--- src/rtl/vmicro16_apb_master.sv ---
// Core-side APB initiator: converts a valid/ready request into one SETUP/ACCESS
// transfer and returns a single-cycle response, with an optional wait-state timeout.
module vmicro16_apb_master #(
    parameter int BUS_WIDTH  = 16,
    parameter int DATA_WIDTH = 16,
    parameter int TIMEOUT    = 255
) (
    input  logic                  clk,
    input  logic                  reset,

    input  logic                  req_valid,
    output logic                  req_ready,
    input  logic [BUS_WIDTH-1:0]  req_addr,
    input  logic                  req_write,
    input  logic [DATA_WIDTH-1:0] req_wdata,

    output logic                  rsp_valid,
    output logic [DATA_WIDTH-1:0] rsp_rdata,
    output logic                  rsp_timeout,

    output logic [BUS_WIDTH-1:0]  M_PADDR,
    output logic                  M_PWRITE,
    output logic                  M_PSELx,
    output logic                  M_PENABLE,
    output logic [DATA_WIDTH-1:0] M_PWDATA,
    input  logic [DATA_WIDTH-1:0] M_PRDATA,
    input  logic                  M_PREADY
);

    localparam int CNT_W = (TIMEOUT > 0) ? $clog2(TIMEOUT + 1) : 1;
    // Abort fires on the edge that would bring the count up to TIMEOUT.
    localparam logic [CNT_W-1:0] CNT_LAST = CNT_W'(TIMEOUT - 1);
    localparam logic [CNT_W-1:0] CNT_MAX  = '1;

    typedef enum logic [1:0] {
        IDLE   = 2'd0,
        SETUP  = 2'd1,
        ACCESS = 2'd2
    } state_t;

    state_t                state, state_next;
    logic [CNT_W-1:0]      cnt, cnt_next;
    logic [BUS_WIDTH-1:0]  paddr_next;
    logic                  pwrite_next;
    logic                  psel_next;
    logic                  penable_next;
    logic [DATA_WIDTH-1:0] pwdata_next;
    logic                  rsp_valid_next;
    logic [DATA_WIDTH-1:0] rsp_rdata_next;
    logic                  rsp_timeout_next;

    assign req_ready = (state == IDLE);

    always_comb begin
        // NOTE: every signal gets a default before the case so no path leaves it unassigned (no latches).
        state_next       = state;
        cnt_next         = cnt;
        paddr_next       = M_PADDR;
        pwrite_next      = M_PWRITE;
        pwdata_next      = M_PWDATA;
        psel_next        = M_PSELx;
        penable_next     = M_PENABLE;
        rsp_valid_next   = 1'b0;
        rsp_rdata_next   = rsp_rdata;
        rsp_timeout_next = rsp_timeout;

        unique case (state)
            IDLE: begin
                psel_next    = 1'b0;
                penable_next = 1'b0;
                if (req_valid) begin
                    state_next  = SETUP;
                    paddr_next  = req_addr;
                    pwrite_next = req_write;
                    pwdata_next = req_wdata;
                    psel_next   = 1'b1;
                    cnt_next    = '0;
                end
            end
            SETUP: begin
                state_next   = ACCESS;
                psel_next    = 1'b1;
                penable_next = 1'b1;
            end
            ACCESS: begin
                if (M_PREADY) begin
                    state_next       = IDLE;
                    psel_next        = 1'b0;
                    penable_next     = 1'b0;
                    rsp_valid_next   = 1'b1;
                    rsp_timeout_next = 1'b0;
                    rsp_rdata_next   = M_PWRITE ? '0 : M_PRDATA;
                end else if ((TIMEOUT != 0) && (cnt == CNT_LAST)) begin
                    state_next       = IDLE;
                    psel_next        = 1'b0;
                    penable_next     = 1'b0;
                    rsp_valid_next   = 1'b1;
                    rsp_timeout_next = 1'b1;
                    rsp_rdata_next   = '0;
                end else if (cnt != CNT_MAX) begin
                    cnt_next = cnt + 1'b1;
                end
            end
            default: begin
                state_next   = IDLE;
                psel_next    = 1'b0;
                penable_next = 1'b0;
            end
        endcase
    end

    // NOTE: sequential state uses non-blocking assignments only.
    always_ff @(posedge clk or posedge reset) begin
        if (reset) begin
            state       <= IDLE;
            cnt         <= '0;
            M_PADDR     <= '0;
            M_PWRITE    <= 1'b0;
            M_PSELx     <= 1'b0;
            M_PENABLE   <= 1'b0;
            M_PWDATA    <= '0;
            rsp_valid   <= 1'b0;
            rsp_rdata   <= '0;
            rsp_timeout <= 1'b0;
        end else begin
            state       <= state_next;
            cnt         <= cnt_next;
            M_PADDR     <= paddr_next;
            M_PWRITE    <= pwrite_next;
            M_PSELx     <= psel_next;
            M_PENABLE   <= penable_next;
            M_PWDATA    <= pwdata_next;
            rsp_valid   <= rsp_valid_next;
            rsp_rdata   <= rsp_rdata_next;
            rsp_timeout <= rsp_timeout_next;
        end
    end

endmodule

--- config.mk ---
export PLATFORM = ihp-sg13g2
export DESIGN_NAME = vmicro16_apb_master
export DESIGN_NICKNAME = d
export VERILOG_FILES = /design/src/rtl/vmicro16_apb_master.sv
export SDC_FILE = /design/constraint.sdc
export NUM_CORES = 1
export LEC_CHECK = 0
export ABC_AREA = 1
export ABC_CLOCK_PERIOD_IN_PS = 1800
export BUFFER_PORTS_ARGS = -buffer_cell sg13g2_buf_2
export CAP_MARGIN = 20
export CORE_MARGIN = 20
export CORE_UTILIZATION = 40
export DETAILED_ROUTE_END_ITERATION = 6
export PLACE_DENSITY = 0.69
export SLEW_MARGIN = 20
export SYNTH_ARGS = -nofsm -noshare
export SYNTH_HDL_FRONTEND = slang
export SYNTH_SLANG_ARGS = --single-unit
--- constraint.sdc ---
create_clock -name clk -period 1.8 [get_ports clk]
set_input_delay 0.36 -clock clk [delete_from_list [all_inputs] [get_ports clk]]
set_output_delay 0.36 -clock clk [all_outputs]
set_load 0.02 [all_outputs]
==> flow_metrics.py, run 1 <==
metrics = {
    "timing": {
        "holdWs_ps": 228,
        "finalHoldViolCount": 0,
        "fin_crit_sh_pct": 65.9,
        "setup_violations": 0,
        "worst_slack_ps": 614,
        "finalSetupTns_ps": 0,
        "drv_fanout": 1,
        "clock_skew_ps": 2.04,
        "period_minus_slack_ps": 1190,
        "slew_headroom_pct": 90.5,
        "rsz0062_at_grt": "no",
        "slew_viol_final": 0,
        "max_freq_ghz": 0.843,
        "tightest_slew_ps": 238,
    },
    "clock_tree": {
        "clock_path_buffers": 2,
        "cts_tree": "done",
        "cts_setup_buffers": 0,
        "htreeDepth": 4,
        "cts_num_sinks": 63,
        "cts-root-buf": "buf_4",
        "insertion_delay_ps": 320,
        "cts_buffers": 17,
        "clkTransAtPathRegs_ps": 30,
        "cts_resized": 0,
        "cts_hold_buf": 0,
    },
    "synthesis": {
        "ys_warn_count": 1,
        "ys_seq_area_share_pct": 63.0,
        "syn_nets": 296,
        "ys_ff_latch": 63,
        "synth_area_sq_um": 4900,
        "synth_cell_types": 19,
        "syn_area_per_cell_sq_um": 20.2,
        "syn_inst": 243,
    },
    "critical_path": {
        "end_kind": "register",
        "cp-start-kind": "register",
        "arrival_ps": 1390,
        "crit_type": "register to register",
        "crit_fanout": 8,
        "crit_required_ps": 2000,
    },
    "die": {
        "die_x_microns": 151,
        "rows": 28,
        "start_util_pct": 41.9,
        "taps": 0,
        "dieArea_sq_um": 22700,
        "die_h_microns": 151,
        "core_sq_um": 11700,
        "io_pins": 107,
    },
    "power": {
        "irDropWorstVdd_uv": 9410,
        "p_int_uw": 4120,
        "p_comb_share_pct": 28.1,
        "switching_share_pct": 25.7,
        "p_leak_uw": 0.372,
        "power_frac_seq_pct": 53.3,
        "p_sw_uw": 1430,
        "pwr_density_cell_nw_per_um2": 871,
        "clock_power_share_pct": 18.6,
    },
    "route": {
        "wl_metal4_microns": 139,
        "route.antenna.remaining_nets": 0,
        "top_layer": "Metal4",
        "routed_via_density": 5.28,
        "wl_per_cell_microns": 25.8,
        "vias": 2026,
        "wl_metal3_microns": 4310,
        "wl_metal2_microns": 5440,
        "drc_errors": 0,
        "drtIter0Drc": 67,
        "finalWirelength_microns": 9890,
        "drt_pass1_iterations": 4,
    },
    "global_routing": {
        "overflow": 0,
        "antenna_found_initial": 0,
        "grt_start_max_net_pins": 17,
        "track_usage_pct": 6.14,
        "grt_pass1_vias": 2239,
        "grt_pass1_wl_microns": 14800,
    },
    "placed_design": {
        "place_ws_ps": 614,
        "port_buffers": 106,
        "place_congestion": 0.574,
        "dp_hpwl_microns": 8120,
    },
    "final_layout": {
        "final_cell_mix": "buf_2, dfrbpq_1, nand2_1, mux2_1, nand3_1",
        "n_antenna_cell": 0,
        "finalNetCount": 438,
        "post-route-util_pct": 54.5,
        "syn_to_final_growth_pct": 30.0,
        "fill_cells": 660,
        "drive_above_1_share_pct": 36.2,
        "mostFrequentLayoutCell": "buf_2",
    },
    "hold_path": {
        "min_path_type": "primary input to register",
    },
    "job": {
        "drv_cap": 0,
    },
    "outcome": {
        "violations": "fanout limit",
        "status": "finished, violations left",
    },
}
==> power groups by stage <==
stage               Combinational [uW]  Sequential, uW  Clock [uW]
finish                            1560            2960        1030
global route                      1690            3010        1120
CTS                               1590            2970        1060
detailed placement                1600            2980           0
global placement                  1570            2980           0
floorplan                          608            3270           0
==> Yosys cell counts (all sizes together) <==
master	count	area, sq um
dfrbpq	63	3090
nand2	62	494
mux2	33	599
nand3	25	227
nor2b	17	154
inv	14	78.0
buf	8	78.0
nor2	7	54.4
a21oi	4	36.3
nand2b	4	36.3
o21ai	3	27.2
nand3b	1	12.7
nor3	1	9.07
or2	1	9.07
==> stage by stage <==
| step | area (sq um) | total power (uW) | std cells |
|---|---|---|---|
| 2_1_floorplan | 4900 | 3880 | 243 |
| 3_3_place_gp | 5970 | 4540 | 366 |
| 3_5_place_dp | 5970 | 4570 | 366 |
| 4_1_cts | 6370 | 5620 | 384 |
| 5_1_grt | 6370 | 5820 | 384 |
| 6_report | 6370 | 5550 | 384 |
==> critical path, cell delays in order (launching register included) <==
cell and delay [ps]:
dfrbpq_1 200, nand2_1 60, nor2_1 90, nand3_1 160, nand2_2 110, nand2_2 130
buf_1 180, nand2_1 70, nand2_1 60
==> layout make-up <==
| type | count | area (sq um) | share of cell area [%] |
|---|---|---|---|
| multi-input combinational | 158 | 1660 | 26.0 |
| timing repair buffer | 131 | 1150 | 18.1 |
| clock inverter | 1 | 5.44 | 0.0854 |
| sequential | 63 | 3090 | 48.4 |
| inverter | 14 | 78.0 | 1.22 |
| clock buffer | 17 | 392 | 6.15 |
==> sequential cells by signal, indices dropped and copies added (netlist names) <==
register	flops
M_PWRITE	1
M_PWDATA	16
rsp_valid	1
state	2
rsp_timeout	1
rsp_rdata	16
cnt	8
M_PSELx	1
M_PENABLE	1
M_PADDR	16
==> worst paths after layout <==
check                           slack [ps]       endpoint         start  cells past startpoint
worst max-delay path                   610  rsp_rdata[10]        cnt[2]                      8
worst min-delay path                   230     M_PADDR[1]   req_addr[1]                      2
worst max register to register         610  rsp_rdata[10]        cnt[2]                      8
worst min register to register         280   rsp_rdata[8]  rsp_rdata[8]                      2
max in group asynchronous              990    M_PWDATA[4]         reset                      4
min in group asynchronous              370   rsp_rdata[2]         reset                      2
==> metal layers <==
layer	vias to the layer above	track usage, %
Metal1	1136	-
Metal2	861	15.7
Metal3	29	9.61
Metal4	0	0
Metal5	-	0
==> cells by family after synthesis <==
group	Yosys count	synth area share, %
flops	63	63.0
compound gates	7	1.30
mux	33	12.2
buf+inv	22	3.18
simple gates	118	20.3
(Power assumes the default switching activity.)
==> run 2: changes to the inputs <==
--- a/config.mk
+++ b/config.mk
@@ -6,7 +6,7 @@
 export NUM_CORES = 1
 export LEC_CHECK = 0
 export ABC_AREA = 1
-export ABC_CLOCK_PERIOD_IN_PS = 1800
+export ABC_CLOCK_PERIOD_IN_PS = 1010
 export BUFFER_PORTS_ARGS = -buffer_cell sg13g2_buf_2
 export CAP_MARGIN = 20
 export CORE_MARGIN = 20
==> constraint.sdc (replaced) <==
create_clock -name clk -period 1.01 [get_ports clk]
set_input_delay 0.202 -clock clk [delete_from_list [all_inputs] [get_ports clk]]
set_output_delay 0.202 -clock clk [all_outputs]
set_load 0.02 [all_outputs]
==> flow_metrics.py, run 2 (synthesized netlist as in run 1, its figures left out) <==
metrics = {
    "outcome": {
        "status": "finished, violations left",
        "violations": "fanout limit",
    },
    "critical_path": {
        "critPathBufInv": 1,
        "max_stage_delay_ps": 200,
        "crit_fanout": 6,
        "crit_family": "simple AND/OR/NAND/NOR gates",
        "arrival_ps": 1190,
        "cp_slowest_cell": "dfrbpq_2",
        "crit_type": "register to register",
        "crit_required_ps": 1210,
        "cp-start-kind": "register",
        "end_kind": "register",
        "path_cells": "nand2_2, nor2_2, nand3_1, nand2_2, nand2_2, buf_8, nand2_2, nand2_2",
        "worst_path_most_repeated_cell": "nand2_2",
    },
    "die": {
        "io_pins": 107,
        "start_util_pct": 41.9,
        "core_sq_um": 11700,
        "rows": 28,
        "die_x_microns": 151,
        "die_h_microns": 151,
        "dieArea_sq_um": 22700,
        "taps": 0,
    },
    "final_layout": {
        "mostFrequentLayoutCell": "buf_2",
        "final_cell_mix": "buf_2, dfrbpq_1, mux2_1, nand2_2, nand2_1",
        "drive_above_1_share_pct": 45.9,
        "syn_to_final_growth_pct": 36.3,
        "top_regs": "M_PADDR: 16 flops, M_PWDATA: 16 flops, rsp_rdata: 16 flops",
        "stdcell_area_sq_um": 6680,
        "n_antenna_cell": 0,
        "finalNetCount": 448,
    },
    "timing": {
        "finalSetupTns_ps": 0,
        "fin_crit_sh_pct": 98.1,
        "worst_slack_ps": 19.6,
        "period_minus_slack_ps": 990,
        "drv_fanout": 1,
        "finalHoldViolCount": 0,
        "setup_violations": 0,
        "max_freq_ghz": 1.01,
        "slew_viol_final": 0,
        "clock_skew_ps": 2.60,
        "tightest_slew_ps": 182,
        "slew_headroom_pct": 92.8,
        "rsz0062_at_grt": "yes",
    },
    "clock_tree": {
        "clkTransAtPathRegs_ps": 30,
        "cts_tree": "done",
        "clock_path_buffers": 2,
        "cts_num_sinks": 63,
        "insertion_delay_ps": 320,
        "htreeDepth": 4,
        "cts-root-buf": "buf_4",
        "cts_buffers": 17,
        "cts_hold_buf": 0,
    },
    "route": {
        "route.antenna.remaining_nets": 0,
        "wl_metal4_microns": 106,
        "drtIter0Drc": 48,
        "wl_metal3_microns": 4350,
        "drc_errors": 0,
        "finalWirelength_microns": 10100,
        "vias": 2076,
        "wl_metal2_microns": 5630,
        "top_layer": "Metal4",
        "drt_pass1_iterations": 4,
        "wl_per_cell_microns": 25.6,
        "routed_via_density": 5.27,
    },
    "global_routing": {
        "track_usage_pct": 6.15,
        "grt_pass1_wl_microns": 14900,
        "grt_start_max_net_pins": 17,
        "grt_pass1_vias": 2253,
        "overflow": 0,
        "antenna_found_initial": 0,
    },
    "power": {
        "p_leak_uw": 0.361,
        "p_sw_uw": 2610,
        "pwr_density_cell_nw_per_um2": 1520,
        "irDropWorstVdd_uv": 17700,
        "p_comb_share_pct": 29.6,
        "clock_power_share_pct": 18.3,
        "power_frac_seq_pct": 52.2,
        "switching_share_pct": 25.8,
        "p_int_uw": 7520,
    },
    "placed_design": {
        "place_ws_ps": 18.3,
        "dp_hpwl_microns": 8060,
        "place_congestion": 0.571,
        "port_buffers": 106,
        "placed_cell_area_sq_um": 6120,
    },
    "job": {
        "drv_cap": 0,
    },
    "hold_path": {
        "min_path_type": "primary input to register",
    },
}
==> run 2: changes by cell type in the layout (fill, tap and decap cells not counted), sizes merged <==
cell / delta
buf: +10
==> run 2: final cells by class <==
class,count,area [sq um]
multi-input cells,158,1740
clock inverters,1,5.44
inverters,14,79.8
repair buffers,141,1370
flip-flops and latches,63,3090
clock buffers,17,392
fillers,625,5000
==> run 2: layer usage <==
metal   vias to the layer above  global-route usage, %
Metal4                        0                      0
Metal5                        -                      0
Metal1                     1149                      -
Metal2                      913                   15.1
Metal3                       14                   10.0
==> run 2: power by group through the flow <==
stage | Clock [uW] | Sequential, uW | Combinational (uW)
6_report | 1850 | 5280 | 2990
5_1_grt | 1980 | 5390 | 3230
4_1_cts | 1890 | 5300 | 2930
3_5_place_dp | 0 | 5320 | 2920
3_3_place_gp | 0 | 5300 | 2890
2_1_floorplan | 0 | 5830 | 1090
==> run 2: final timing paths <==
kind                              startpoint       endpoint  slack [ps]  depth (start not counted)
worst max register to register        cnt[6]  rsp_rdata[14]          20                          8
worst max-delay path                  cnt[6]  rsp_rdata[14]          20                          8
worst min-delay path            req_wdata[6]    M_PWDATA[6]          70                          2
min in group asynchronous              reset     M_PADDR[9]         160                          2
max in group asynchronous              reset    M_PWDATA[4]         570                          4
worst min register to register  rsp_rdata[1]   rsp_rdata[1]         290                          2
==> run 2: what timing repair did <==
action,CTS,global route
endpoints found under the setup margin,1,45
pin swaps,0,3
setup buffers,1,4
resized for setup,0,32
==> run 2: through the flow <==
| stage | hold WS, ps | cells | utilization (%) | power (uW) |
|---|---|---|---|---|
| after floorplan | 265 | 243 | - | 6920 |
| after global placement | 276 | 371 | 52.3 | 8190 |
| after detailed placement | 279 | 371 | 52.3 | 8240 |
| after CTS | 51.1 | 390 | 55.8 | 10100 |
| after global routing | 36.4 | 394 | 57.2 | 10600 |
| final | 71.0 | 394 | 57.2 | 10100 |
==> run 3: changes to the inputs <==
--- a/config.mk
+++ b/config.mk
@@ -5,14 +5,14 @@
 export SDC_FILE = /design/constraint.sdc
 export NUM_CORES = 1
 export LEC_CHECK = 0
-export ABC_AREA = 1
-export ABC_CLOCK_PERIOD_IN_PS = 1010
+export ABC_CLOCK_PERIOD_IN_PS = 800
 export BUFFER_PORTS_ARGS = -buffer_cell sg13g2_buf_2
 export CAP_MARGIN = 20
 export CORE_MARGIN = 20
 export CORE_UTILIZATION = 40
 export DETAILED_ROUTE_END_ITERATION = 6
 export PLACE_DENSITY = 0.69
+export REMOVE_ABC_BUFFERS = 1
 export SLEW_MARGIN = 20
 export SYNTH_ARGS = -nofsm -noshare
 export SYNTH_HDL_FRONTEND = slang
==> constraint.sdc (replaced) <==
create_clock -name clk -period 0.8 [get_ports clk]
set_input_delay 0.16 -clock clk [delete_from_list [all_inputs] [get_ports clk]]
set_output_delay 0.16 -clock clk [all_outputs]
set_load 0.02 [all_outputs]
==> flow_metrics.py, run 3 <==
metrics = {
    "die": {
        "io_pins": 107,
        "rows": 27,
        "die_h_microns": 148,
        "dieArea_sq_um": 22000,
        "die_x_microns": 148,
        "taps": 0,
        "start_util_pct": 42.6,
        "core_sq_um": 11000,
    },
    "power": {
        "pwr_density_cell_nw_per_um2": 1940,
        "p_leak_uw": 0.285,
        "irDropWorstVdd_uv": 22900,
    },
    "critical_path": {
        "cp-start-kind": "register",
        "crit_type": "register to register",
        "rr_startpoint": "cnt[7]",
        "arrival_ps": 1290,
        "cp_slowest_cell": "dfrbpq_1",
        "end_kind": "register",
        "path_cells": "nand3_1, buf_1, nor3_2, o21ai_1, buf_2, a21o_1",
        "max_stage_delay_ps": 200,
        "crit_required_ps": 1000,
        "crit_fanout": 5,
        "cp-startpoint": "cnt[7]",
    },
    "global_routing": {
        "grt_start_max_net_pins": 17,
        "track_usage_pct": 6.69,
        "grt_pass1_vias": 2191,
        "antenna_found_initial": 0,
        "grt_pass1_wl_microns": 15600,
        "overflow": 0,
    },
    "timing": {
        "tightest_slew_ps": 187,
        "slew_headroom_pct": 92.6,
        "drv_fanout": 1,
        "worst_slack_ps": -292,
        "max_freq_ghz": 0.916,
        "rsz0062_at_grt": "yes",
        "clock_skew_ps": 7.35,
        "fin_crit_sh_pct": 136,
        "slew_viol_final": 0,
        "period_minus_slack_ps": 1090,
        "setup_violations": 64,
        "finalHoldViolCount": 0,
    },
    "synthesis": {
        "synth_area_sq_um": 4690,
        "syn_inst": 197,
        "yosysTopAreaCell": "dfrbpq_1",
        "ys_ff_latch": 63,
        "synth_area_leaders": "dfrbpq_1, mux2_1, a21o_1, and2_1, o21ai_1",
        "synthFlopType": "dfrbpq_1",
        "ys_warn_count": 1,
        "syn_area_per_cell_sq_um": 23.8,
        "synth_cell_types": 28,
        "yosys.area.top_type_share_pct": 65.8,
        "ys_top_cells_by_count": "dfrbpq_1, mux2_1, a21o_1, and2_1, o21ai_1",
        "synth.most_common_cell": "dfrbpq_1",
        "ys_seq_area_share_pct": 65.8,
    },
    "final_layout": {
        "mostFrequentLayoutCell": "buf_8",
        "fill_cells": 432,
        "finalNetCount": 474,
        "top_regs": "M_PADDR: 16 flops, M_PWDATA: 16 flops, rsp_rdata: 16 flops",
        "n_antenna_cell": 0,
        "stdcell_area_sq_um": 8060,
        "post-route-util_pct": 73.2,
        "final_cells": 420,
        "drive_above_1_share_pct": 50.7,
        "final_cell_mix": "buf_8, buf_1, buf_2, dfrbpq_2, mux2_1",
        "syn_to_final_growth_pct": 71.8,
    },
    "route": {
        "drc_errors": 0,
        "drt_pass1_iterations": 4,
        "drtIter0Drc": 146,
        "vias": 2358,
        "routed_via_density": 5.61,
        "wl_per_cell_microns": 32.1,
        "route.antenna.remaining_nets": 0,
        "finalWirelength_microns": 13500,
    },
    "placed_design": {
        "placed_cell_area_sq_um": 6080,
        "place_inst": 348,
        "place_congestion": 0.499,
        "dp_hpwl_microns": 8340,
        "port_buffers": 106,
    },
    "clock_tree": {
        "insertion_delay_ps": 330,
        "clkTransAtPathRegs_ps": 30,
        "cts_num_sinks": 63,
        "htreeDepth": 4,
        "cts_buffers": 17,
        "cts_tree": "done",
        "cts-root-buf": "buf_4",
        "clock_path_buffers": 2,
    },
    "outcome": {
        "status": "finished, violations left",
        "violations": "fanout limit, setup timing",
    },
    "job": {
        "drv_cap": 0,
    },
    "hold_path": {
        "hp-start": "req_wdata[9]",
        "min_path_type": "primary input to register",
    },
}
run 3: cell count changes in the layout (fill, tap and decap cells not counted), sizes merged, moves of 2 or more:
cell	before	now
a21o	0	18
and2	0	17
buf	158	216
dlygate4sd3	0	13
inv	15	8
nand2	62	6
nand3	25	7
nor2	7	9
nor2b	17	1
nor3	1	3
o21ai	3	10
run 3: power breakdown:
group          internal, uW  total, uW  switching, uW
sequential             6300       7050            749
clock                  1510       2420            911
combinational          3970       6150           2180
run 3: worst max-delay path, delay by kind of cell (launching register included):
| family | cells | cell delay, ps |
|---|---|---|
| AOI/OAI and AO/OA | 2 | 250 |
| buffers and inverters | 2 | 260 |
| DFF | 1 | 200 |
| and+or+nand+nor | 2 | 250 |
run 3: cell families after synthesis:
group                  count (synthesis)  share of synthesized area [%]
multiplexers                          33                           12.8
buffers and inverters                 14                           2.59
flip-flops                            63                           65.8
XOR/XNOR                               1                          0.309
AND/OR/NAND/NOR                       53                           10.7
AO/OA/AOI/OAI                         33                           7.89
run 3: area by class of cell:
class                           count  area (sq um)  share of cell area (%)
Multi-Input combinational cell    120          1490                    18.5
Timing Repair Buffer              212          2950                    36.6
Clock inverter                      1          5.44                  0.0675
Sequential cell                    63          3180                    39.5
Inverter                            7          41.7                   0.518
Clock buffer                       17           392                    4.86
run 3: final timing paths:
check	endpoint	slack, ps	depth (start not counted)
max	rsp_rdata[4]	-290	6
min	M_PWDATA[9]	30	2
min in group asynchronous	M_PWDATA[12]	170	3
max in group asynchronous	M_PWDATA[7]	400	4
min reg2reg	rsp_timeout	300	2
max reg2reg	rsp_rdata[4]	-290	6
run 3: what timing repair did:
item / 4_1_cts / 5_1_grt
hold endpoints to repair: 0 / 13
setup buffers: 6 / 36
pin swaps: 28 / 10
hold buffers: 0 / 13
resized for setup: 17 / 111
endpoints found under the setup margin: 62 / 111
run 3: through the flow:
step | power (uW) | hold slack (ps) | setup slack (ps) | setup TNS [ps]
detailed placement | 10200 | 278 | -237 | -6800
finish | 15600 | 26.8 | -292 | -10720
global route | 16200 | 5.79 | -351 | -14120
floorplan | 8410 | 232 | -672 | -65890
CTS | 12800 | 13.3 | -201 | -4900
global placement | 10100 | 275 | -208 | -5680
run 3: metal layers:
metal   track usage [%]  vias to the layer above  routed length (microns)
Metal1                -                     1186                        -
Metal2             18.1                     1109                     8350
Metal3             9.70                       63                     4590
Metal4                0                        0                      548
Metal5                0                        -                        0
